$ cat src/rtl/count_binary_pkg.sv
`default_nettype none
// ============================================================================
//  Module   : count_binary_pkg
//  Purpose  : Register map, CTRL field positions and tick-source encoding
//             shared by the count_binary_ctrl peripheral.
//  Revision : 1.0  initial release
// ============================================================================
package count_binary_pkg;

    localparam logic [2:0] c_addr_ctrl     = 3'd0;
    localparam logic [2:0] c_addr_prescale = 3'd1;
    localparam logic [2:0] c_addr_count    = 3'd2;
    localparam logic [2:0] c_addr_limit    = 3'd3;
    localparam logic [2:0] c_addr_status   = 3'd4;
    localparam logic [2:0] c_addr_switch   = 3'd5;

    localparam int c_ctrl_en      = 0;
    localparam int c_ctrl_dir     = 1;
    localparam int c_ctrl_src_lo  = 2;
    localparam int c_ctrl_src_hi  = 3;
    localparam int c_ctrl_led_sel = 4;
    localparam int c_ctrl_irq_en  = 5;
    localparam int c_ctrl_w       = 6;

    typedef enum logic [1:0] {
        SRC_PRESCALE = 2'b00,
        SRC_STEP     = 2'b01,
        SRC_HOLD     = 2'b10,
        SRC_HOLD_ALT = 2'b11
    } src_e;

endpackage
`default_nettype wire

$ cat src/rtl/count_binary_ctrl_sw_debounce.sv
`default_nettype none
// ============================================================================
//  Module   : sw_debounce
//  Purpose  : Two-flop synchroniser followed by a stable-count debouncer;
//             the output follows the input only after DB_CYC steady cycles.
//  Revision : 1.0  initial release
// ============================================================================
module sw_debounce #(
    parameter int DB_CYC = 1000
) (
    input  logic clk,
    input  logic rst_n,
    input  logic i_sw,
    output logic o_sw_db
);

    localparam int            c_cnt_w   = (DB_CYC > 1) ? $clog2(DB_CYC) : 1;
    localparam logic [c_cnt_w-1:0] c_cnt_last = c_cnt_w'(DB_CYC - 1);

    logic               r_meta;
    logic               r_sync;
    logic               r_db;
    logic [c_cnt_w-1:0] r_cnt;

    always_ff @(posedge clk or negedge rst_n) begin
        if (!rst_n) begin
            r_meta <= 1'b0;
            r_sync <= 1'b0;
            r_db   <= 1'b0;
            r_cnt  <= '0;
        end else begin
            r_meta <= i_sw;
            r_sync <= r_meta;
            // Any return to the current debounced level restarts the count.
            if (r_sync == r_db) begin
                r_cnt <= '0;
            end else if (r_cnt == c_cnt_last) begin
                r_db  <= r_sync;
                r_cnt <= '0;
            end else begin
                r_cnt <= r_cnt + c_cnt_w'(1);
            end
        end
    end

    assign o_sw_db = r_db;

endmodule
`default_nettype wire

$ cat src/rtl/count_binary_ctrl.sv
`default_nettype none
// ============================================================================
//  Module   : count_binary_ctrl
//  Purpose  : Avalon-MM binary counter peripheral with limit, prescaler,
//             debounced switch stepping, display/LED conduits and wrap IRQ.
//  Revision : 1.0  initial release
// ============================================================================
module count_binary_ctrl
    import count_binary_pkg::*;
#(
    parameter int               CNT_W   = 16,
    parameter int               SW_W    = 8,
    parameter int               LED_W   = 8,
    parameter int               PRE_W   = 24,
    parameter logic [PRE_W-1:0] PRE_DEF = 24'd49999,
    parameter int               DB_CYC  = 1000
) (
    input  logic              clk_clk,
    input  logic              reset_reset_n,
    input  logic [2:0]        avs_address,
    input  logic              avs_read,
    input  logic              avs_write,
    input  logic [31:0]       avs_writedata,
    output logic [31:0]       avs_readdata,
    output logic [CNT_W-1:0]  display_external_connection_export,
    input  logic [SW_W-1:0]   switch_external_connection_export,
    output logic [LED_W-1:0]  led_external_connection_export,
    output logic              irq
);

    logic [c_ctrl_w-1:0] r_ctrl;
    logic [PRE_W-1:0]    r_prescale;
    logic [PRE_W-1:0]    r_pre_cnt;
    logic [CNT_W-1:0]    r_count;
    logic [CNT_W-1:0]    r_limit;
    logic                r_wrap;
    logic [31:0]         r_readdata;
    logic [LED_W-1:0]    r_led;
    logic [SW_W-1:0]     r_sw_meta;
    logic [SW_W-1:0]     r_sw_sync;
    logic                r_db_prev;

    logic                w_sw_db;
    logic [LED_W-1:0]    w_sw_led;
    logic [31:0]         w_rd_data;
    logic                w_wr_ctrl, w_wr_prescale, w_wr_count, w_wr_limit, w_wr_status;
    logic                w_en, w_dir, w_pre_run, w_pre_tick, w_step, w_tick;
    logic                w_at_end, w_wrap_evt;
    logic                w_unused_wdata;
    src_e                w_src;

    assign w_wr_ctrl     = avs_write && (avs_address == c_addr_ctrl);
    assign w_wr_prescale = avs_write && (avs_address == c_addr_prescale);
    assign w_wr_count    = avs_write && (avs_address == c_addr_count);
    assign w_wr_limit    = avs_write && (avs_address == c_addr_limit);
    assign w_wr_status   = avs_write && (avs_address == c_addr_status);

    assign w_en       = r_ctrl[c_ctrl_en];
    assign w_dir      = r_ctrl[c_ctrl_dir];
    assign w_src      = src_e'(r_ctrl[c_ctrl_src_hi:c_ctrl_src_lo]);
    assign w_pre_run  = w_en && (w_src == SRC_PRESCALE);
    assign w_pre_tick = w_pre_run && (r_pre_cnt == r_prescale);
    assign w_step     = w_sw_db && !r_db_prev;
    assign w_tick     = w_pre_tick || (w_en && (w_src == SRC_STEP) && w_step);

    // A CPU write to COUNT suppresses the tick, including its wrap event.
    assign w_at_end   = w_dir ? (r_count == '0) : (r_count >= r_limit);
    assign w_wrap_evt = w_tick && !w_wr_count && w_at_end;

    assign w_unused_wdata = ^avs_writedata;

    sw_debounce #(
        .DB_CYC (DB_CYC)
    ) u_sw0_debounce (
        .clk     (clk_clk),
        .rst_n   (reset_reset_n),
        .i_sw    (switch_external_connection_export[0]),
        .o_sw_db (w_sw_db)
    );

    if (SW_W >= LED_W) begin : g_sw_led_trunc
        assign w_sw_led = r_sw_sync[LED_W-1:0];
    end else begin : g_sw_led_pad
        assign w_sw_led = {{(LED_W-SW_W){1'b0}}, r_sw_sync};
    end

    always_comb begin
        w_rd_data = '0;
        case (avs_address)
            c_addr_ctrl:     w_rd_data[c_ctrl_w-1:0] = r_ctrl;
            c_addr_prescale: w_rd_data = 32'(r_prescale);
            c_addr_count:    w_rd_data = 32'(r_count);
            c_addr_limit:    w_rd_data = 32'(r_limit);
            c_addr_status:   w_rd_data[0] = r_wrap;
            c_addr_switch:   w_rd_data = 32'(r_sw_sync);
            default:         w_rd_data = '0;
        endcase
    end

    always_ff @(posedge clk_clk or negedge reset_reset_n) begin
        if (!reset_reset_n) begin
            r_ctrl     <= '0;
            r_prescale <= PRE_DEF;
            r_pre_cnt  <= '0;
            r_count    <= '0;
            r_limit    <= '1;
            r_wrap     <= 1'b0;
            r_readdata <= '0;
            r_led      <= '0;
            r_sw_meta  <= '0;
            r_sw_sync  <= '0;
            r_db_prev  <= 1'b0;
        end else begin
            r_sw_meta <= switch_external_connection_export;
            r_sw_sync <= r_sw_meta;
            r_db_prev <= w_sw_db;

            if (w_wr_ctrl)     r_ctrl     <= avs_writedata[c_ctrl_w-1:0];
            if (w_wr_prescale) r_prescale <= avs_writedata[PRE_W-1:0];
            if (w_wr_limit)    r_limit    <= avs_writedata[CNT_W-1:0];

            if (w_wr_prescale || w_pre_tick) begin
                r_pre_cnt <= '0;
            end else if (w_pre_run) begin
                r_pre_cnt <= r_pre_cnt + PRE_W'(1);
            end

            if (w_wr_count) begin
                r_count <= avs_writedata[CNT_W-1:0];
            end else if (w_tick) begin
                if (w_dir) begin
                    r_count <= w_at_end ? r_limit : (r_count - CNT_W'(1));
                end else begin
                    r_count <= w_at_end ? '0 : (r_count + CNT_W'(1));
                end
            end

            // A wrap in the same cycle as the W1C keeps the flag set.
            if (w_wrap_evt) begin
                r_wrap <= 1'b1;
            end else if (w_wr_status && avs_writedata[0]) begin
                r_wrap <= 1'b0;
            end

            if (avs_read) r_readdata <= w_rd_data;

            r_led <= r_ctrl[c_ctrl_led_sel] ? w_sw_led : r_count[LED_W-1:0];
        end
    end

    assign avs_readdata                       = r_readdata;
    assign display_external_connection_export = r_count;
    assign led_external_connection_export     = r_led;
    assign irq                                = r_wrap && r_ctrl[c_ctrl_irq_en];

endmodule
`default_nettype wire

$ cat config.mk
export PLATFORM = asap7
export DESIGN_NAME = count_binary_ctrl
export DESIGN_NICKNAME = d
export VERILOG_FILES = /design/src/rtl/count_binary_pkg.sv /design/src/rtl/count_binary_ctrl_sw_debounce.sv /design/src/rtl/count_binary_ctrl.sv
export SDC_FILE = /design/constraint.sdc
export NUM_CORES = 1
export LEC_CHECK = 0
export ABC_AREA = 1
export CAP_MARGIN = 20
export CORE_ASPECT_RATIO = 1.2
export CORE_MARGIN = 1
export CORE_UTILIZATION = 64
export CORNER = TC
export CTS_CLUSTER_SIZE = 30
export DETAILED_ROUTE_END_ITERATION = 16
export DONT_BUFFER_PORTS = 1
export HOLD_SLACK_MARGIN = 2.0
export PLACE_DENSITY = 0.82
export RECOVER_POWER = 25
export SETUP_SLACK_MARGIN = 30.0
export SYNTH_ARGS = -nofsm -noshare
export SYNTH_HDL_FRONTEND = slang
export SYNTH_HIERARCHICAL = 1
export SYNTH_MINIMUM_KEEP_SIZE = 0
export SYNTH_SLANG_ARGS = --single-unit
export TNS_END_PERCENT = 100
$ cat constraint.sdc
# times in ps, capacitances in fF
create_clock -name clk_clk -period 450 [get_ports clk_clk]
set_input_delay 22.5 -clock clk_clk [delete_from_list [all_inputs] [get_ports clk_clk]]
set_output_delay 22.5 -clock clk_clk [all_outputs]
set_load 5 [all_outputs]
$ cat asap7_excerpts/config.mk
# Some lines of asap7/config.mk
# A value set with ?= is a default, which the design's own settings replace.
export DONT_USE_CELLS          = *x1p*_ASAP7* *xp*_ASAP7*
export DONT_USE_CELLS          += SDF* ICG*
export PLACE_DENSITY ?= 0.60
export MIN_ROUTING_LAYER       ?= M2
export MIN_CLK_ROUTING_LAYER   ?= M4
export MAX_ROUTING_LAYER       ?= M7
$ cat asap7_excerpts/tech.lef
# Some lines of asap7/lef/asap7_tech_1x_201209.lef
LAYER M2
  TYPE ROUTING ;
  DIRECTION HORIZONTAL ;
  WIDTH 0.018 ;
  PITCH 0.045 0.036 ;
END M2
LAYER M3
  TYPE ROUTING ;
  DIRECTION VERTICAL ;
  PITCH 0.036 ;
  WIDTH 0.018 ;
END M3
LAYER M4
  TYPE ROUTING ;
  DIRECTION HORIZONTAL ;
  PITCH 0.048 ;
  WIDTH 0.024 ;
END M4
LAYER M5
  TYPE ROUTING ;
  DIRECTION VERTICAL ;
  PITCH 0.048 ;
  WIDTH 0.024 ;
END M5
LAYER M6
  TYPE ROUTING ;
  DIRECTION HORIZONTAL ;
  PITCH 0.064 ;
  WIDTH 0.032 ;
END M6
LAYER M7
  TYPE ROUTING ;
  DIRECTION VERTICAL ;
  PITCH 0.064 ;
  WIDTH 0.032 ;
  TYPE ROUTING ;
  DIRECTION VERTICAL ;
END M7
# Some lines of asap7/lef/asap7sc7p5t_28_R_1x_220121a.lef
SITE asap7sc7p5t
  CLASS CORE ;
  SIZE 0.054 BY 0.270 ;
END asap7sc7p5t
$ cat asap7_excerpts/setRC.tcl
# Some lines of asap7/setRC.tcl
# Resistance in kohm and capacitance in fF, per um of wire. Final timing uses extracted values instead.
set_layer_rc -layer M2 -resistance 4.62311E-02 -capacitance 1.84542E-01
set_layer_rc -layer M3 -resistance 3.63251E-02 -capacitance 1.53955E-01
set_layer_rc -layer M4 -resistance 2.03083E-02 -capacitance 1.89434E-01
set_layer_rc -layer M5 -resistance 1.93005E-02 -capacitance 1.71593E-01
set_layer_rc -layer M6 -resistance 1.18619E-02 -capacitance 1.76146E-01
set_layer_rc -layer M7 -resistance 1.25311E-02 -capacitance 1.47030E-01
set_wire_rc -signal -resistance 3.23151E-02 -capacitance 1.73323E-01
set_wire_rc -clock -resistance 5.13971E-02 -capacitance 1.44549E-01
$ cat asap7_excerpts/cells.lib
/* An excerpt, not the whole library; the values are those that the flow read. Cells: for some kinds
   of gate, the type with the most total area after synthesis of the first run. Some cells of the
   worst setup path after layout of the first run are included. Delay tables are given for some arcs
   of that path, cut to the rows and columns near its slews and loads. Where several tables fit an
   arc's edges, the slowest sets its delay; tables that set no delay on this path are left out.
   Further tables are examples, with their first few index points only. All files have the units and
   conditions of the first. Other cells, attributes and tables are omitted. */
/* asap7/lib/NLDM/asap7sc7p5t_AO_RVT_TT_nldm_211120.lib.gz */
library (asap7sc7p5t_AO_RVT_TT_nldm_211120) {
  delay_model : table_lookup;
  capacitive_load_unit (1,ff);
  leakage_power_unit : "1pW";
  time_unit : "1ps";
  voltage_unit : "1V";
  nom_temperature : 25;
  nom_voltage : 0.7;
  operating_conditions (PVT_0P7V_25C) {
    process : 1;
    temperature : 25;
    voltage : 0.7;
  }
  lu_table_template (delay_template_7x7_x1) {
    variable_1 : input_net_transition;
    variable_2 : total_output_net_capacitance;
  }
  cell (AO21x1_ASAP7_75t_R) {
    area : 0.08748;
    leakage_power () {
      value : 121.333;
    }
    pin (Y) {
      direction : output;
      function : "(A1 * A2) + (B)";
    }
    pin (A1) {
      direction : input;
      capacitance : 0.556025;
    }
    pin (A2) {
      direction : input;
      capacitance : 0.57002;
    }
    pin (B) {
      direction : input;
      capacitance : 0.570737;
    }
  }
  cell (AOI21x1_ASAP7_75t_R) {
    area : 0.11664;
    pin (Y) {
      direction : output;
      function : "(!A1 * !B) + (!A2 * !B)";
      timing () {
        related_pin : "B";
        timing_sense : negative_unate;
        timing_type : combinational;
        when : "(A1 * !A2)";
        cell_rise (delay_template_7x7_x1) {
          index_1 ("10, 20");
          index_2 ("0.36, 0.72, 1.44");
          values ( \
            "10.3047, 11.7541, 14.7002", \
            "13.0771, 14.8806, 17.9231" \
          );
        }
      }
    }
    pin (A1) {
      direction : input;
      capacitance : 1.11252;
    }
    pin (A2) {
      direction : input;
      capacitance : 0.963289;
    }
    pin (B) {
      direction : input;
      capacitance : 1.13437;
    }
  }
}
/* asap7/lib/NLDM/asap7sc7p5t_INVBUF_RVT_TT_nldm_220122.lib.gz */
library (asap7sc7p5t_INVBUF_RVT_TT_nldm_211120) {
  lu_table_template (delay_template_7x7_x1) {
    variable_1 : input_net_transition;
    variable_2 : total_output_net_capacitance;
  }
  cell (INVx1_ASAP7_75t_R) {
    area : 0.04374;
    pin (Y) {
      direction : output;
      function : "!A";
      timing () {
        related_pin : "A";
        timing_sense : negative_unate;
        timing_type : combinational;
        cell_rise (delay_template_7x7_x1) {
          index_1 ("40, 80, 160");
          index_2 ("5.76, 11.52");
          values ( \
            "39.9619, 62.513", \
            "54.3196, 77.9532", \
            "74.7708, 106.1" \
          );
        }
      }
    }
    pin (A) {
      direction : input;
      capacitance : 0.619928;
    }
  }
}
/* asap7/lib/NLDM/asap7sc7p5t_OA_RVT_TT_nldm_211120.lib.gz */
library (asap7sc7p5t_OA_RVT_TT_nldm_211120) {
  lu_table_template (delay_template_7x7_x1) {
    variable_1 : input_net_transition;
    variable_2 : total_output_net_capacitance;
  }
  cell (OAI21x1_ASAP7_75t_R) {
    area : 0.11664;
    pin (Y) {
      direction : output;
      function : "(!A1 * !A2) + (!B)";
      timing () {
        related_pin : "A2";
        timing_sense : negative_unate;
        timing_type : combinational;
        cell_rise (delay_template_7x7_x1) {
          index_1 ("10, 20");
          index_2 ("0.72, 1.44");
          values ( \
            "11.6909, 14.5349", \
            "14.1583, 17.2087" \
          );
        }
      }
    }
    pin (A1) {
      direction : input;
      capacitance : 1.1124;
    }
    pin (A2) {
      direction : input;
      capacitance : 0.952497;
    }
    pin (B) {
      direction : input;
      capacitance : 1.25069;
    }
  }
}
/* asap7/lib/NLDM/asap7sc7p5t_SEQ_RVT_TT_nldm_220123.lib */
library (asap7sc7p5t_SEQ_RVT_TT_nldm_220123) {
  lu_table_template (delay_template_7x7) {
    variable_1 : input_net_transition;
    variable_2 : total_output_net_capacitance;
  }
  power_lut_template (passive_power_template_7x1) {
    variable_1 : input_transition_time;
  }
  cell (DFFASRHQNx1_ASAP7_75t_R) {
    area : 0.37908;
    leakage_power () {
      value : 288.555;
    }
    pin (QN) {
      direction : output;
      function : "IQN";
      timing () {
        related_pin : "CLK";
        timing_sense : non_unate;
        timing_type : rising_edge;
        cell_rise (delay_template_7x7) {
          index_1 ("10, 20");
          index_2 ("2.88, 5.76, 11.52, 23.04");
          values ( \
            "66.7304, 80.8384, 105.117, 151.12", \
            "70.0939, 84.197, 108.496, 154.343" \
          );
        }
      }
    }
    pin (CLK) {
      direction : input;
      capacitance : 0.462899;
      internal_power () {
        when : "(!D * !RESETN * !SETN * !QN)";
        rise_power (passive_power_template_7x1) {
          index_1 ("5, 10, 20");
          values ( \
            "0.267014, 0.264108, 0.259228" \
          );
        }
      }
    }
    pin (D) {
      direction : input;
      capacitance : 0.561679;
    }
    pin (RESETN) {
      direction : input;
      capacitance : 0.73979;
    }
    pin (SETN) {
      direction : input;
      capacitance : 1.07945;
    }
    ff (IQN,IQNN) {
      clear : "!SETN";
      clocked_on : "CLK";
      next_state : "!D";
      preset : "!RESETN";
    }
  }
}
/* asap7/lib/NLDM/asap7sc7p5t_SIMPLE_RVT_TT_nldm_211120.lib.gz */
library (asap7sc7p5t_SIMPLE_RVT_TT_nldm_211120) {
  lu_table_template (delay_template_7x7_x1) {
    variable_1 : input_net_transition;
    variable_2 : total_output_net_capacitance;
  }
  power_lut_template (power_template_7x7_x1) {
    variable_1 : input_transition_time;
    variable_2 : total_output_net_capacitance;
  }
  cell (NAND2x1_ASAP7_75t_R) {
    area : 0.08748;
    pin (Y) {
      direction : output;
      function : "(!A) + (!B)";
      timing () {
        related_pin : "B";
        timing_sense : negative_unate;
        timing_type : combinational;
        cell_fall (delay_template_7x7_x1) {
          index_1 ("5, 10");
          index_2 ("1.44, 2.88");
          values ( \
            "8.65977, 12.8212", \
            "10.2745, 14.4145" \
          );
        }
      }
    }
    pin (A) {
      direction : input;
      capacitance : 0.990183;
    }
    pin (B) {
      direction : input;
      capacitance : 0.990331;
    }
  }
  cell (NOR2x1_ASAP7_75t_R) {
    area : 0.08748;
    leakage_power () {
      value : 82.0628;
    }
    pin (Y) {
      direction : output;
      function : "(!A * !B)";
      internal_power () {
        related_pin : "B";
        rise_power (power_template_7x7_x1) {
          index_1 ("5, 10");
          index_2 ("0.72, 1.44");
          values ( \
            "0.228081, 0.232551", \
            "0.22085, 0.227728" \
          );
        }
      }
    }
    pin (A) {
      direction : input;
      capacitance : 1.00136;
    }
    pin (B) {
      direction : input;
      capacitance : 1.01718;
    }
  }
}
# Yosys cells after proc, flatten, opt, wreduce, memory -nomap -nowiden
# Cells that the tools add are included.
# Widths: inputs -> output; s select.
# word_totals
reg_bits	157
latch_bits	0
mem_bits_rw	0
mem_bits_ro	0
n_memories	0
# classes
n_addsub	4
multipliers	0
n_div	0
order_cmp	1
eq_ne	9
shifts	0
muxes	16
bitwise	1
reduce_logical	25
# ops
operator	count
$mux 16	5
$pmux 18 s4	1
$mux 24	2
$pmux 5 s5	1
$add 24x1->24 const B	1
$eq 24x24->1	1
$mux 10	2
$add 16x1->16 const B	1
$ge 16x16->1	1
$logic_not 16->1	1
$sub 16x1->16 const B	1
$logic_and 1x1->1	14
$add 10x1->10 const B	1
$eq 10x10->1 const B	1
$mux 8	1
$eq 3x2->1 const B	2
$eq 3x3->1 const B	2
$pmux 1 s6	1
$reduce_bool 2->1	3
$eq 3x1->1 const B	1
$logic_not 3->1	1
$mux 1	3
$eq 2x1->1 const B	1
$logic_not 1->1	2
5 further kinds	6

# Logic depth before layout (Yosys ltp)
# Gate-level depths: netlist of the first run.
# depth
word_depth	7
ltp_mapped	12
ltp_nobuf	12

# By module
# The synthesis of the first run kept the hierarchy.
# modules_own_cells
module	n_inst	cells_each	area_per_inst_um2	seq_area_each_um2
count_binary_ctrl	1	885	122.734	51.555
sw_debounce	1	66	10.264	4.928

# Least setup slack after synthesis of the first run
# Ideal clock, no wire load.
# synth_timing
path_kind	reg-to-reg
from	register r_count[0] (netlist: display_external_connection_export[0])
to	register r_count[11] (netlist: display_external_connection_export[11])
t_arrival_ps	342.0
required_ps	421.7
path_slack_ps	79.7
path_stages_with_launch	12
cell_sequence	DFFASRHQNx1 INVx2 NOR2x1 MAJx2 OAI21x1 AOI21x1 OAI21x1 OAI21x1 BUFx6f AOI21x1 AOI21x1 OAI21x1
# synth_via
elab_chain_len	6
word_cells_on_any_way	10
cone_classes	add/sub: 2; order compare: 1; mux: 6; reduce/logical: 1
# synth_lines
element	line	text
from (decl)	count_binary_ctrl.sv:34	logic [CNT_W-1:0] r_count;
from (signal assigned)	count_binary_ctrl.sv:129	r_count <= avs_writedata[CNT_W-1:0];
from (signal assigned)	count_binary_ctrl.sv:132	r_count <= w_at_end ? r_limit : (r_count - CNT_W'(1));
from (signal assigned)	count_binary_ctrl.sv:134	r_count <= w_at_end ? '0 : (r_count + CNT_W'(1));
$ge 16x16->1 / $logic_not 16->1 (equally long branches)	count_binary_ctrl.sv:67	assign w_at_end = w_dir ? (r_count == '0) : (r_count >= r_limit);
$mux 1	count_binary_ctrl.sv:67	
$mux 16 (on tied branches)	count_binary_ctrl.sv:134, count_binary_ctrl.sv:132	
$mux 16 *	count_binary_ctrl.sv:131	if (w_dir) begin
$mux 16 *	count_binary_ctrl.sv:130	end else if (w_tick) begin
$mux 16 *	count_binary_ctrl.sv:128	if (w_wr_count) begin
# Every way passes the cells marked *; elsewhere a longest branch is shown, timed or not. The select of a mux whose other input is x is not followed.
# A chain may end at the register's enable or synchronous reset.

# Worst setup path in the final report of the first run
# layout_timing
from	register r_count[14] (netlist: display_external_connection_export[14])
to	register r_count[9] (netlist: display_external_connection_export[9])
# layout_via
elab_chain_len	6
word_cells_on_any_way	8
cone_classes	order compare: 1; mux: 6; reduce/logical: 1
# layout_lines
element	line
$ge 16x16->1 / $logic_not 16->1 (equally long branches)	count_binary_ctrl.sv:67
$mux 1 *	count_binary_ctrl.sv:67
$mux 16 (on tied branches)	count_binary_ctrl.sv:134, count_binary_ctrl.sv:132
$mux 16 *	count_binary_ctrl.sv:131
$mux 16 *	count_binary_ctrl.sv:130
$mux 16 *	count_binary_ctrl.sv:128
# Marked as above.

# Cells and area after synthesis of the first run, for the excerpt's cell types
# synth_cell_usage
cell_type	count	total_area_um2
DFFASRHQNx1	149	56.483
NOR2x1	87	7.611
AO21x1	79	6.911
NAND2x1	73	6.386
INVx1	134	5.861
AOI21x1	44	5.132
OAI21x1	43	5.016
types not in the excerpt (38)	342	39.599
all cells	951	132.999

# Slew, load and delay along the final worst setup path of the first run
# Extracted parasitics: loads include the wires, and delays are computed at the effective capacitance, not at the whole load.
# layout_path_start
path_kind	reg-to-reg
launch_clock_arrival_ps	85.0
# layout_arcs
cell_type	pins	edge_in_out	input_wire_delay_ps	in_slew_ps	load_fF	arc_delay_ps
DFFASRHQNx1	CLK to QN	rise to rise	0.0	16.1	7.42	89.6
XNOR2x2	B to Y	rise to fall	0.7	79.7	1.06	46.8
NAND2x1	B to Y	fall to rise	0.1	11.6	1.59	14.3
OR2x2	B to Y	rise to rise	0.0	20.8	1.05	22.2
NAND2x1	B to Y	rise to fall	0.1	9.4	1.73	10.8
AOI21x1	B to Y	fall to rise	0.3	16.8	1.32	16.3
OAI21x1	B to Y	rise to fall	0.1	19.8	8.71	35.4
INVx1	A to Y	fall to rise	0.4	61.6	9.10	60.6
AND3x1	A to Y	rise to rise	0.7	91.9	1.39	42.5
AOI21x1	B to Y	rise to fall	0.1	20.0	1.09	12.1
OAI21x1	A2 to Y	fall to rise	0.1	16.1	0.87	13.8
BUFx2	A to Y	rise to rise	0.1	22.5	0.84	21.5
# layout_path_end
t_arrival_ps	473.7
required_ps	516.9
path_slack_ps	43.2

==> results.sh, run 1 <==
export IMPL_min_period_over_period_pct=90.40
export IMPL_yosysWarningCount=33
export IMPL_fin_tns_setup_ps=0
export IMPL_wl_per_cell_um=2.188
export IMPL_wirelength_um=3067
export IMPL_vias_per_cell=7.141
export IMPL_worst_ir_drop_vdd_mv=3.250
export IMPL_setup_slack_ps=43.21
export IMPL_n_antenna_cell=0
export IMPL_layout_drive_gt1_share_pct=29.39
export IMPL_layout_common_cells="185 x BUFx2, 149 x DFFASRHQNx1, 149 x TIEHIx1, 134 x INVx1, 87 x NOR2x1"
export IMPL_grt_pass1_vias=9111
export IMPL_avgSynthCellArea_um2=0.1399
export IMPL_nets=1320
export IMPL_grt_start_max_net_pins=82
export IMPL_utilization_pct=77.44
export IMPL_cts_tree="built"
export IMPL_synth_area_um2=133.0
export IMPL_cts_buffer_depth=2
export IMPL_place_ws_ps=56.48
export IMPL_cts_buffers=17
export IMPL_stdcell_count=1402
export IMPL_violations="slew limit"
export IMPL_p_leak_nw=104.9
export IMPL_die_area_um2=269.7
export IMPL_grt_setup_unrepaired="no"
export IMPL_dpl_hpwl_um=1996
export IMPL_tightestPinTransition_ps=451.1
export IMPL_relSlewSlack_pct=-40.97
export IMPL_required_ps=517
export IMPL_ys_ff_latch=149
export IMPL_cp_cell_sequence="XNOR2x2, NAND2x1, OR2x2, NAND2x1, AOI21x1, OAI21x1, INVx1, AND3x1, AOI21x1, OAI21x1, BUFx2"
export IMPL_status="finished with violations"
export IMPL_cp_slowest_cell="DFFASRHQNx1"
export IMPL_placed_cells=1178
export IMPL_clk_pin_slew_ps=17
export IMPL_slowest_delay_ps=90
export IMPL_fp_dieH_um=17.79
export IMPL_fin_crit_ps=406.8
export IMPL_area_growth_pct=19.66
export IMPL_min_path_type="in -> reg"
export IMPL_dr_wl_m4_um=368
export IMPL_fmax_ghz=2.458
export IMPL_cp_arrival_ps=474
export IMPL_drt_iter0_markers=273
export IMPL_vias=10011
export IMPL_wl_m2_um=835
export IMPL_start_util_pct=64.72
export IMPL_setup_viol=0
export IMPL_maxCapViolations=0
export IMPL_die_w_um=15.16
export IMPL_final_common_cell="BUFx2"
export IMPL_drc=0
export IMPL_worstSetupEndpointType="flip-flop"
export IMPL_core_area_um2=205.5
export IMPL_powerDensity_nw_per_um2=8486
export IMPL_cts_root_buf="BUFx4"
export IMPL_port_buffer_count=0
export IMPL_grt_first_pass_wirelength_um=4752
export IMPL_ys_types=45
export IMPL_critPathKind="reg -> reg"
export IMPL_cts_sinks=149
export IMPL_first_pass_iters=4
export IMPL_crit_path_start_kind="flip-flop"
export IMPL_htreeDepth=4
export IMPL_hold_viol_final=0
export IMPL_rows=58
export IMPL_async_flop_share_pct=100.0
export IMPL_wl_m3_um=1738
export IMPL_r2r_slack_ps=43
export IMPL_ys_seq_area_share_pct=42.47
export IMPL_fillers=916
export IMPL_grtUsageTotal_pct=13.94
export IMPL_path_max_fanout=11
export IMPL_finClkSkew_ps=6.104
export IMPL_gp_congestion=0.5858
export IMPL_clk_latency_ps=86
export IMPL_synth_cells=951
export IMPL_num_io_pins=104
export IMPL_synthFlopType="DFFASRHQNx1"
export IMPL_ant_nets=0
export IMPL_drv_slew=152
export IMPL_grt_ovfl_total=0
## repair_timing
item                                   CTS  global route
setup buffers                            0             8
setup endpoints to repair                0            11
hold buffers                           179             5
endpoints found under the hold margin  243             7
## power by group
group	internal [mW]	switching [mW]	total (mW)
logic	0.232	0.286	0.518
clock network	0.191	0.171	0.361
registers	0.387	0.0847	0.472
total	0.809	0.541	1.35
## worst max-delay path: cells and delay by family (launching register included)
| kind | cells | cell delay (ps) |
|---|---|---|
| simple gates | 4 | 90 |
| flops | 1 | 90 |
| buf+inv | 2 | 82 |
| xor+xnor | 1 | 47 |
| compound gates | 4 | 78 |
## final timing paths
kind / start / to / cells after the start
setup / recovery: display_external_connection_export[14]$_DFFE_PN0P_ / display_external_connection_export[9]$_DFFE_PN0P_ / 11
hold / removal: avs_address[0] / avs_readdata[3]$_DFFE_PN0P_ / 4
setup reg to reg: display_external_connection_export[14]$_DFFE_PN0P_ / display_external_connection_export[9]$_DFFE_PN0P_ / 11
hold reg to reg: r_sw_meta[7]$_DFF_PN0_ / r_sw_sync[7]$_DFF_PN0_ / 1
max in group asynchronous: reset_reset_n / r_pre_cnt[21]$_DFFE_PN0P_ / 6
min in group asynchronous: reset_reset_n / avs_readdata[10]$_DFFE_PN0P_ / 5
## cell usage after synthesis, types with 2 or more instances
master	instances	area [um^2]
AND2x2	23	2.012
AND3x1	44	3.849
AND4x1	7	0.7144
AND5x1	3	0.3499
AO21x1	79	6.911
AO22x1	7	0.9185
AOI211x1	2	0.3499
AOI21x1	44	5.132
AOI22x1	26	3.791
BUFx2	42	3.062
BUFx3	11	0.9623
BUFx6f	3	0.4374
DFFASRHQNx1	149	56.48
INVx1	134	5.861
INVx2	6	0.3499
INVx3	3	0.2187
INVx4	2	0.1750
MAJx2	6	0.7873
NAND2x1	73	6.386
NAND2x2	5	0.7290
NAND3x1	10	1.604
NOR2x1	87	7.611
NOR2x2	2	0.2916
NOR3x1	8	1.283
NOR3x2	2	0.5832
OA211x2	7	0.8165
OA21x2	21	2.143
OA22x2	11	1.604
OAI21x1	43	5.016
OAI22x1	12	1.750
OR2x2	3	0.2624
OR3x1	14	1.225
OR4x1	5	0.5103
TIEHIx1	2	0.08748
XNOR2x2	29	4.651
XOR2x2	17	2.726
## layout make-up
| type | count | area, um^2 | area share, % |
|---|---|---|---|
| Timing Repair Buffer | 206 | 15.40 | 9.675 |
| Inverter | 145 | 6.605 | 4.150 |
| Clock buffer | 20 | 3.849 | 2.419 |
| Tie cell | 157 | 6.867 | 4.315 |
| Multi-Input combinational cell | 597 | 65.20 | 40.97 |
| Tap cell | 116 | 3.383 | 2.126 |
| Sequential cell | 149 | 56.48 | 35.49 |
| Clock inverter | 12 | 1.356 | 0.8520 |
## flip-flops by register name, summed over array words and instances (netlist names)
| register | count |
|---|---|
| u_sw0_debounce/r_cnt | 10 |
| avs_readdata | 24 |
| u_sw0_debounce/o_sw_db | 1 |
| r_prescale | 24 |
| r_sw_sync | 8 |
| r_pre_cnt | 24 |
| r_ctrl | 6 |
| display_external_connection_export | 16 |
| r_db_prev | 1 |
| u_sw0_debounce/r_meta | 1 |
| r_sw_meta | 8 |
| u_sw0_debounce/r_sync | 1 |
| r_limit | 16 |
| r_wrap | 1 |
| led_external_connection_export | 8 |
## routing by layer
layer	GRT usage (%)	vias up	part of all wire, %
M7	0	-	0
M6	0	0	0
M5	3.949	0	4.1
M4	2.500	137	12
M3	32.19	899	57
M2	28.94	5382	27
M1	-	3593	-
## through the flow
stage | cell area (um^2) | power [mW] | hold WS, ps
after floorplan | 139.7 | 0.8883 | -4.168
after global placement | 139.8 | 0.9151 | 5.837
after detailed placement | 139.8 | 0.9208 | 3.903
after CTS | 158.2 | 1.334 | 2.133
after global routing | 159.1 | 1.386 | 2.316
final | 159.1 | 1.351 | 4.718
## kinds of logic (layout without fill, tap and decap cells)
| kind of cell | Yosys count | after routing | share of synthesized area, % |
|---|---|---|---|
| flip-flops | 149 | 149 | 42.47 |
| buffers and inverters | 202 | 383 | 8.408 |
| AO/OA/AOI/OAI | 255 | 255 | 21.73 |
| AND/OR/NAND/NOR | 290 | 290 | 21.16 |
| adder cells (fa/ha/maj) | 6 | 6 | 0.5920 |
| XOR/XNOR | 46 | 46 | 5.547 |
| other | 3 | 157 | 0.09866 |
No activity file was read; power rests on OpenSTA's default activity.
==> inputs of run 2 (changes only) <==
- CORE_UTILIZATION: 64 -> 58
- MAX_ROUTING_LAYER: unset -> M5
- PLACE_DENSITY: 0.82 -> 0.79
- clock period: 450 -> 330 ps (I/O delays scaled with it)
==> results.sh, run 2 (synthesis results as in run 1) <==
export IMPL_drc=0
export IMPL_final_common_cell="BUFx2"
export IMPL_setup_slack_ps=3.013
export IMPL_fp_dieH_um=18.59
export IMPL_grt_pass1_vias=9841
export IMPL_wl_m2_um=931
export IMPL_grt_first_pass_wirelength_um=5070
export IMPL_grt_ovfl_total=0
export IMPL_dpl_hpwl_um=2082
export IMPL_num_io_pins=104
export IMPL_timing_rr_start="r_prescale[15]$_DFFE_PN1P_"
export IMPL_fillers=1008
export IMPL_stdcell_count=1518
export IMPL_hold_path_depth=5
export IMPL_clk_pin_slew_ps=16
export IMPL_dr_wl_m4_um=377
export IMPL_fin_tns_setup_ps=0
export IMPL_min_path_type="in -> reg"
export IMPL_cts_buffers=17
export IMPL_crit_family="simple AND/OR/NAND/NOR gates"
export IMPL_path_max_fanout=10
export IMPL_crit_buf_inv=4
export IMPL_htreeDepth=4
export IMPL_cts_tree="built"
export IMPL_port_buffer_count=0
export IMPL_place_ws_ps=6.423
export IMPL_fin_crit_ps=327.0
export IMPL_grt_setup_unrepaired="yes"
export IMPL_clk_latency_ps=88
export IMPL_multiInputGateArea_um2=65.96
export IMPL_wl_per_cell_um=2.167
export IMPL_n_antenna_cell=0
export IMPL_hold_end="avs_readdata[1]$_DFFE_PN0P_"
export IMPL_power_mw=1.963
export IMPL_cp_slowest_cell="DFFASRHQNx1"
export IMPL_min_period_over_period_pct=99.09
export IMPL_crit_path_start_kind="flip-flop"
export IMPL_reg2reg_depth=12
export IMPL_vias=10577
export IMPL_die_w_um=15.82
export IMPL_area_growth_pct=27.96
export IMPL_hold_viol_final=0
export IMPL_setup_viol=0
export IMPL_wirelength_um=3289
export IMPL_seq_area_um2=56.48
export IMPL_rows=61
export IMPL_critPathLaunch="r_prescale[15]$_DFFE_PN1P_"
export IMPL_utilization_pct=75.04
export IMPL_start_util_pct=58.64
export IMPL_cts_buffer_depth=2
export IMPL_violations="slew limit"
export IMPL_gp_congestion=0.6714
export IMPL_first_pass_iters=4
export IMPL_critPathKind="reg -> reg"
export IMPL_nets=1430
export IMPL_layout_common_cells="193 x BUFx2, 149 x DFFASRHQNx1, 149 x TIEHIx1, 126 x INVx1, 111 x BUFx3"
export IMPL_cp_arrival_ps=404
export IMPL_fin_area_um2=170.2
export IMPL_grtUsageTotal_pct=17.96
export IMPL_placed_cells=1265
export IMPL_r2r_slack_ps=3
export IMPL_cts_sinks=149
export IMPL_vias_per_cell=6.968
export IMPL_layout_drive_gt1_share_pct=36.39
export IMPL_place_area_um2=147.6
export IMPL_p_leak_nw=123.0
export IMPL_drt_iter0_markers=253
export IMPL_finClkSkew_ps=8.501
export IMPL_slowest_delay_ps=67
export IMPL_cp_cell_sequence="XOR2x2, OR3x1, NOR3x1, INVx1, NOR2x1, BUFx3, AOI21x1, NAND2x1, INVx2, BUFx6f, AOI22x1, OAI21x1"
export IMPL_worstSetupEndpointType="flip-flop"
export IMPL_tightestPinTransition_ps=440.0
export IMPL_core_area_um2=226.8
export IMPL_ant_nets=0
export IMPL_cts_root_buf="BUFx4"
export IMPL_powerDensity_nw_per_um2=11530
export IMPL_required_ps=407
export IMPL_maxCapViolations=0
export IMPL_timing_hold_ws_ps=6.954
export IMPL_grt_start_max_net_pins=125
export IMPL_relSlewSlack_pct=-37.50
export IMPL_fmax_ghz=3.058
export IMPL_worst_ir_drop_vdd_mv=5.766
export IMPL_die_area_um2=294.1
export IMPL_wl_m3_um=1801
export IMPL_reg2reg_to="display_external_connection_export[13]$_DFFE_PN0P_"
export IMPL_status="finished with violations"
export IMPL_drv_slew=90
export IMPL_hp_start="avs_address[1]"
run 2: cell types whose count changed in the layout (fill, tap and decap cells not counted), sizes merged:
cell,delta
CKINVDC,-1
BUF,+111
run 2: power breakdown:
| group | internal [mW] | switching (mW) |
|---|---|---|
| clock | 0.276 | 0.220 |
| combinational | 0.402 | 0.462 |
| sequential | 0.527 | 0.0750 |
| total | 1.21 | 0.757 |
run 2: how the worst max path moves through the flow:
stage          cells past startpoint                                                  to  slack, ps
5_1_grt                           12  display_external_connection_export[13]$_DFFE_PN0P_         -5
3_5_place_dp                      11                           r_pre_cnt[20]$_DFFE_PN0P_          6
6_report                          12  display_external_connection_export[13]$_DFFE_PN0P_          3
3_3_place_gp                      11  display_external_connection_export[13]$_DFFE_PN0P_          8
2_1_floorplan                     11   display_external_connection_export[9]$_DFFE_PN0P_        -39
4_1_cts                           11   display_external_connection_export[1]$_DFFE_PN0P_         12
run 2: repair_timing:
action,in CTS,in global routing
pin swaps,14,12
hold buffers,191,1
setup buffers,17,9
gates cloned,2,0
hold endpoints to repair,245,8
endpoints found under the setup margin,40,41
run 2: tightest hold or removal path: cells and delay by family:
kind,cells,cell delay [ps]
and+or+nand+nor,2,32
AOI/OAI and AO/OA,3,58
run 2: layer usage:
layer  global-route usage [%]  part of all wire (%)
M7                          -                     0
M6                          -                     0
M5                      5.505                   5.4
M4                      2.492                    11
M3                      30.82                    55
M2                      28.05                    28
run 2: final cells by class:
type                    count  share of cell area (%)
multi-input cells         597                   38.76
repair inverters            1                 0.04283
tie cells                 157                   4.035
clock buffers              22                   2.484
inverters                 145                   4.001
clock inverters            10                  0.4883
repair buffers            315                   14.91
well taps                 122                   2.090
flip-flops and latches    149                   33.19
==> inputs of run 3 (changes only) <==
--- a/config.mk
+++ b/config.mk
@@ -25,3 +25,3 @@
 export SYNTH_MINIMUM_KEEP_SIZE = 0
 export SYNTH_SLANG_ARGS = --single-unit
-export TNS_END_PERCENT = 100
+export TNS_END_PERCENT = 20
==> constraint.sdc (replaced) <==
# times in ps, capacitances in fF
create_clock -name clk_clk -period 330 [get_ports clk_clk]
set_input_delay 66 -clock clk_clk [delete_from_list [all_inputs] [get_ports clk_clk]]
set_output_delay 66 -clock clk_clk [all_outputs]
set_load 5 [all_outputs]
==> results.sh, run 3 (synthesis results as in run 1) <==
export IMPL_status="finished with violations"
export IMPL_violations="slew limit, setup timing"
export IMPL_p_leak_nw=111.9
export IMPL_busiest_layer="M3"
export IMPL_crit_path_start_kind="input pin"
export IMPL_critPathKind="in -> async"
export IMPL_drt_iter0_markers=312
export IMPL_setup_viol=3
export IMPL_relSlewSlack_pct=-2.874
export IMPL_first_pass_iters=4
export IMPL_dpl_hpwl_um=2076
export IMPL_m4_usage_pct=2.790
export IMPL_start_util_pct=58.64
export IMPL_slowest_delay_ps=121
export IMPL_n_antenna_cell=0
export IMPL_grt_setup_unrepaired="yes"
export IMPL_drc=0
export IMPL_grt_start_max_net_pins=150
export IMPL_hold_viol_final=0
export IMPL_fp_dieH_um=18.59
export IMPL_tightestPinTransition_ps=329.2
export IMPL_vias=9550
export IMPL_cts_buffers=17
export IMPL_fillers=1144
export IMPL_rows=61
export IMPL_wirelength_um=2857
export IMPL_fmax_ghz=3.027
export IMPL_worst_ir_drop_vdd_mv=5.071
export IMPL_finClkSkew_ps=6.331
export IMPL_die_w_um=15.82
export IMPL_cp_cell_sequence="BUFx2, BUFx2, BUFx2, BUFx24"
export IMPL_utilization_pct=70.56
export IMPL_grtUsageTotal_pct=15.76
export IMPL_stdcell_count=1371
export IMPL_power_mw=1.894
export IMPL_place_ws_ps=7.126
export IMPL_die_area_um2=294.1
export IMPL_core_area_um2=226.8
export IMPL_cp_slowest_cell="BUFx2"
export IMPL_grt_pass1_vias=8804
export IMPL_grt_first_pass_wirelength_um=4494
export IMPL_layout_drive_gt1_share_pct=29.54
export IMPL_cts_buffer_depth=2
export IMPL_setup_slack_ps=-0.3935
export IMPL_wl_per_cell_um=2.084
export IMPL_clk_latency_ps=86
export IMPL_placed_cells=1252
export IMPL_cts_sinks=149
export IMPL_critPathMostFrequentCell="BUFx2"
export IMPL_min_path_type="in -> reg"
export IMPL_cp_arrival_ps=386
export IMPL_grt_ovfl_total=0
export IMPL_powerDensity_nw_per_um2=11840
export IMPL_cts_root_buf="BUFx4"
export IMPL_clk_pin_slew_ps=15
export IMPL_worstSetupEndpointType="async pin"
export IMPL_grtUsagem3_pct=27.35
export IMPL_drv_slew=50
export IMPL_ant_nets=0
export IMPL_use_m2_pct=25.17
export IMPL_area_growth_pct=20.31
export IMPL_nets=1284
export IMPL_cts_tree="built"
export IMPL_port_buffer_count=0
export IMPL_htreeDepth=4
export IMPL_gp_congestion=0.6385
export IMPL_num_io_pins=104
export IMPL_path_max_fanout=84
export IMPL_crit_family="buffers and inverters"
export IMPL_fin_crit_ps=330.4
export IMPL_required_ps=386
export IMPL_maxCapViolations=0
export IMPL_vias_per_cell=6.966
export IMPL_layout_common_cells="149 x DFFASRHQNx1, 149 x TIEHIx1, 124 x INVx1, 89 x BUFx3, 85 x NOR2x1"
export IMPL_fin_tns_setup_ps=-0.6423
export IMPL_crit_buf_inv=4
export IMPL_min_period_over_period_pct=100.1
==> run 3: cell types whose count changed in the layout (fill, tap and decap cells not counted), sizes merged <==
cell,change
BUF,-147
==> run 3: tightest hold or removal path, stage by stage <==
cell and delay (ps):
BUFx2 19, AOI22x1 13, OAI21x1 8
==> run 3: timing repair <==
item | in CTS | in global routing
setup buffers | 19 | 4
hold endpoints to repair | 241 | 45
endpoints found under the setup margin | 45 | 49
cloned | 1 | 0
pin swaps | 18 | 19
hold buffers | 60 | 3
==> run 3: metrics by stage <==
step           hold slack, ps  area [um^2]
2_1_floorplan           39.33        139.7
3_3_place_gp            47.01        146.2
5_1_grt                 2.715        160.0
4_1_cts                 4.403        158.0
6_report                6.495        160.0
3_5_place_dp            47.02        146.2
==> run 3: final timing paths <==
kind                                                                        start                                            endpoint  slack, ps  depth (start not counted)
worst min register to register                             r_sw_meta[4]$_DFF_PN0_                              r_sw_sync[4]$_DFF_PN0_         42                          1
worst max register to register  display_external_connection_export[3]$_DFFE_PN0P_  display_external_connection_export[11]$_DFFE_PN0P_          7                         11
max in group clk_clk            display_external_connection_export[3]$_DFFE_PN0P_  display_external_connection_export[11]$_DFFE_PN0P_          7                         11
worst max-delay path                                                reset_reset_n                              r_limit[4]$_DFFE_PN1P_       -0.4                          4
min in group asynchronous                                           reset_reset_n  display_external_connection_export[11]$_DFFE_PN0P_         73                          3
worst min-delay path                                            avs_writedata[14]  display_external_connection_export[14]$_DFFE_PN0P_          6                          3
==> run 3: area by class of cell <==
class / instances / area, um^2 / share of cell area, %
clock buffers: 20 / 3.849 / 2.405
flip-flops and latches: 149 / 56.48 / 35.30
clock inverters: 11 / 0.9185 / 0.5740
well taps: 122 / 3.558 / 2.223
multi-input cells: 597 / 66.27 / 41.41
inverters: 145 / 6.838 / 4.273
tie cells: 157 / 6.867 / 4.292
repair buffers: 170 / 15.24 / 9.522
==> run 3: layer usage <==
| layer | wire [um] | vias to the layer above |
|---|---|---|
| M7 | 0 | - |
| M6 | 0 | 0 |
| M5 | 114 | 0 |
| M4 | 292 | 124 |
| M3 | 1571 | 637 |
| M2 | 879 | 5269 |
| M1 | - | 3520 |
==> run 3: where the power goes <==
| part | internal (mW) | leakage (nW) | total, mW | switching [mW] |
|---|---|---|---|---|
| Combinational | 0.372 | 80.4 | 0.818 | 0.446 |
| Clock | 0.255 | 6.76 | 0.473 | 0.218 |
| Sequential | 0.527 | 24.8 | 0.604 | 0.0768 |
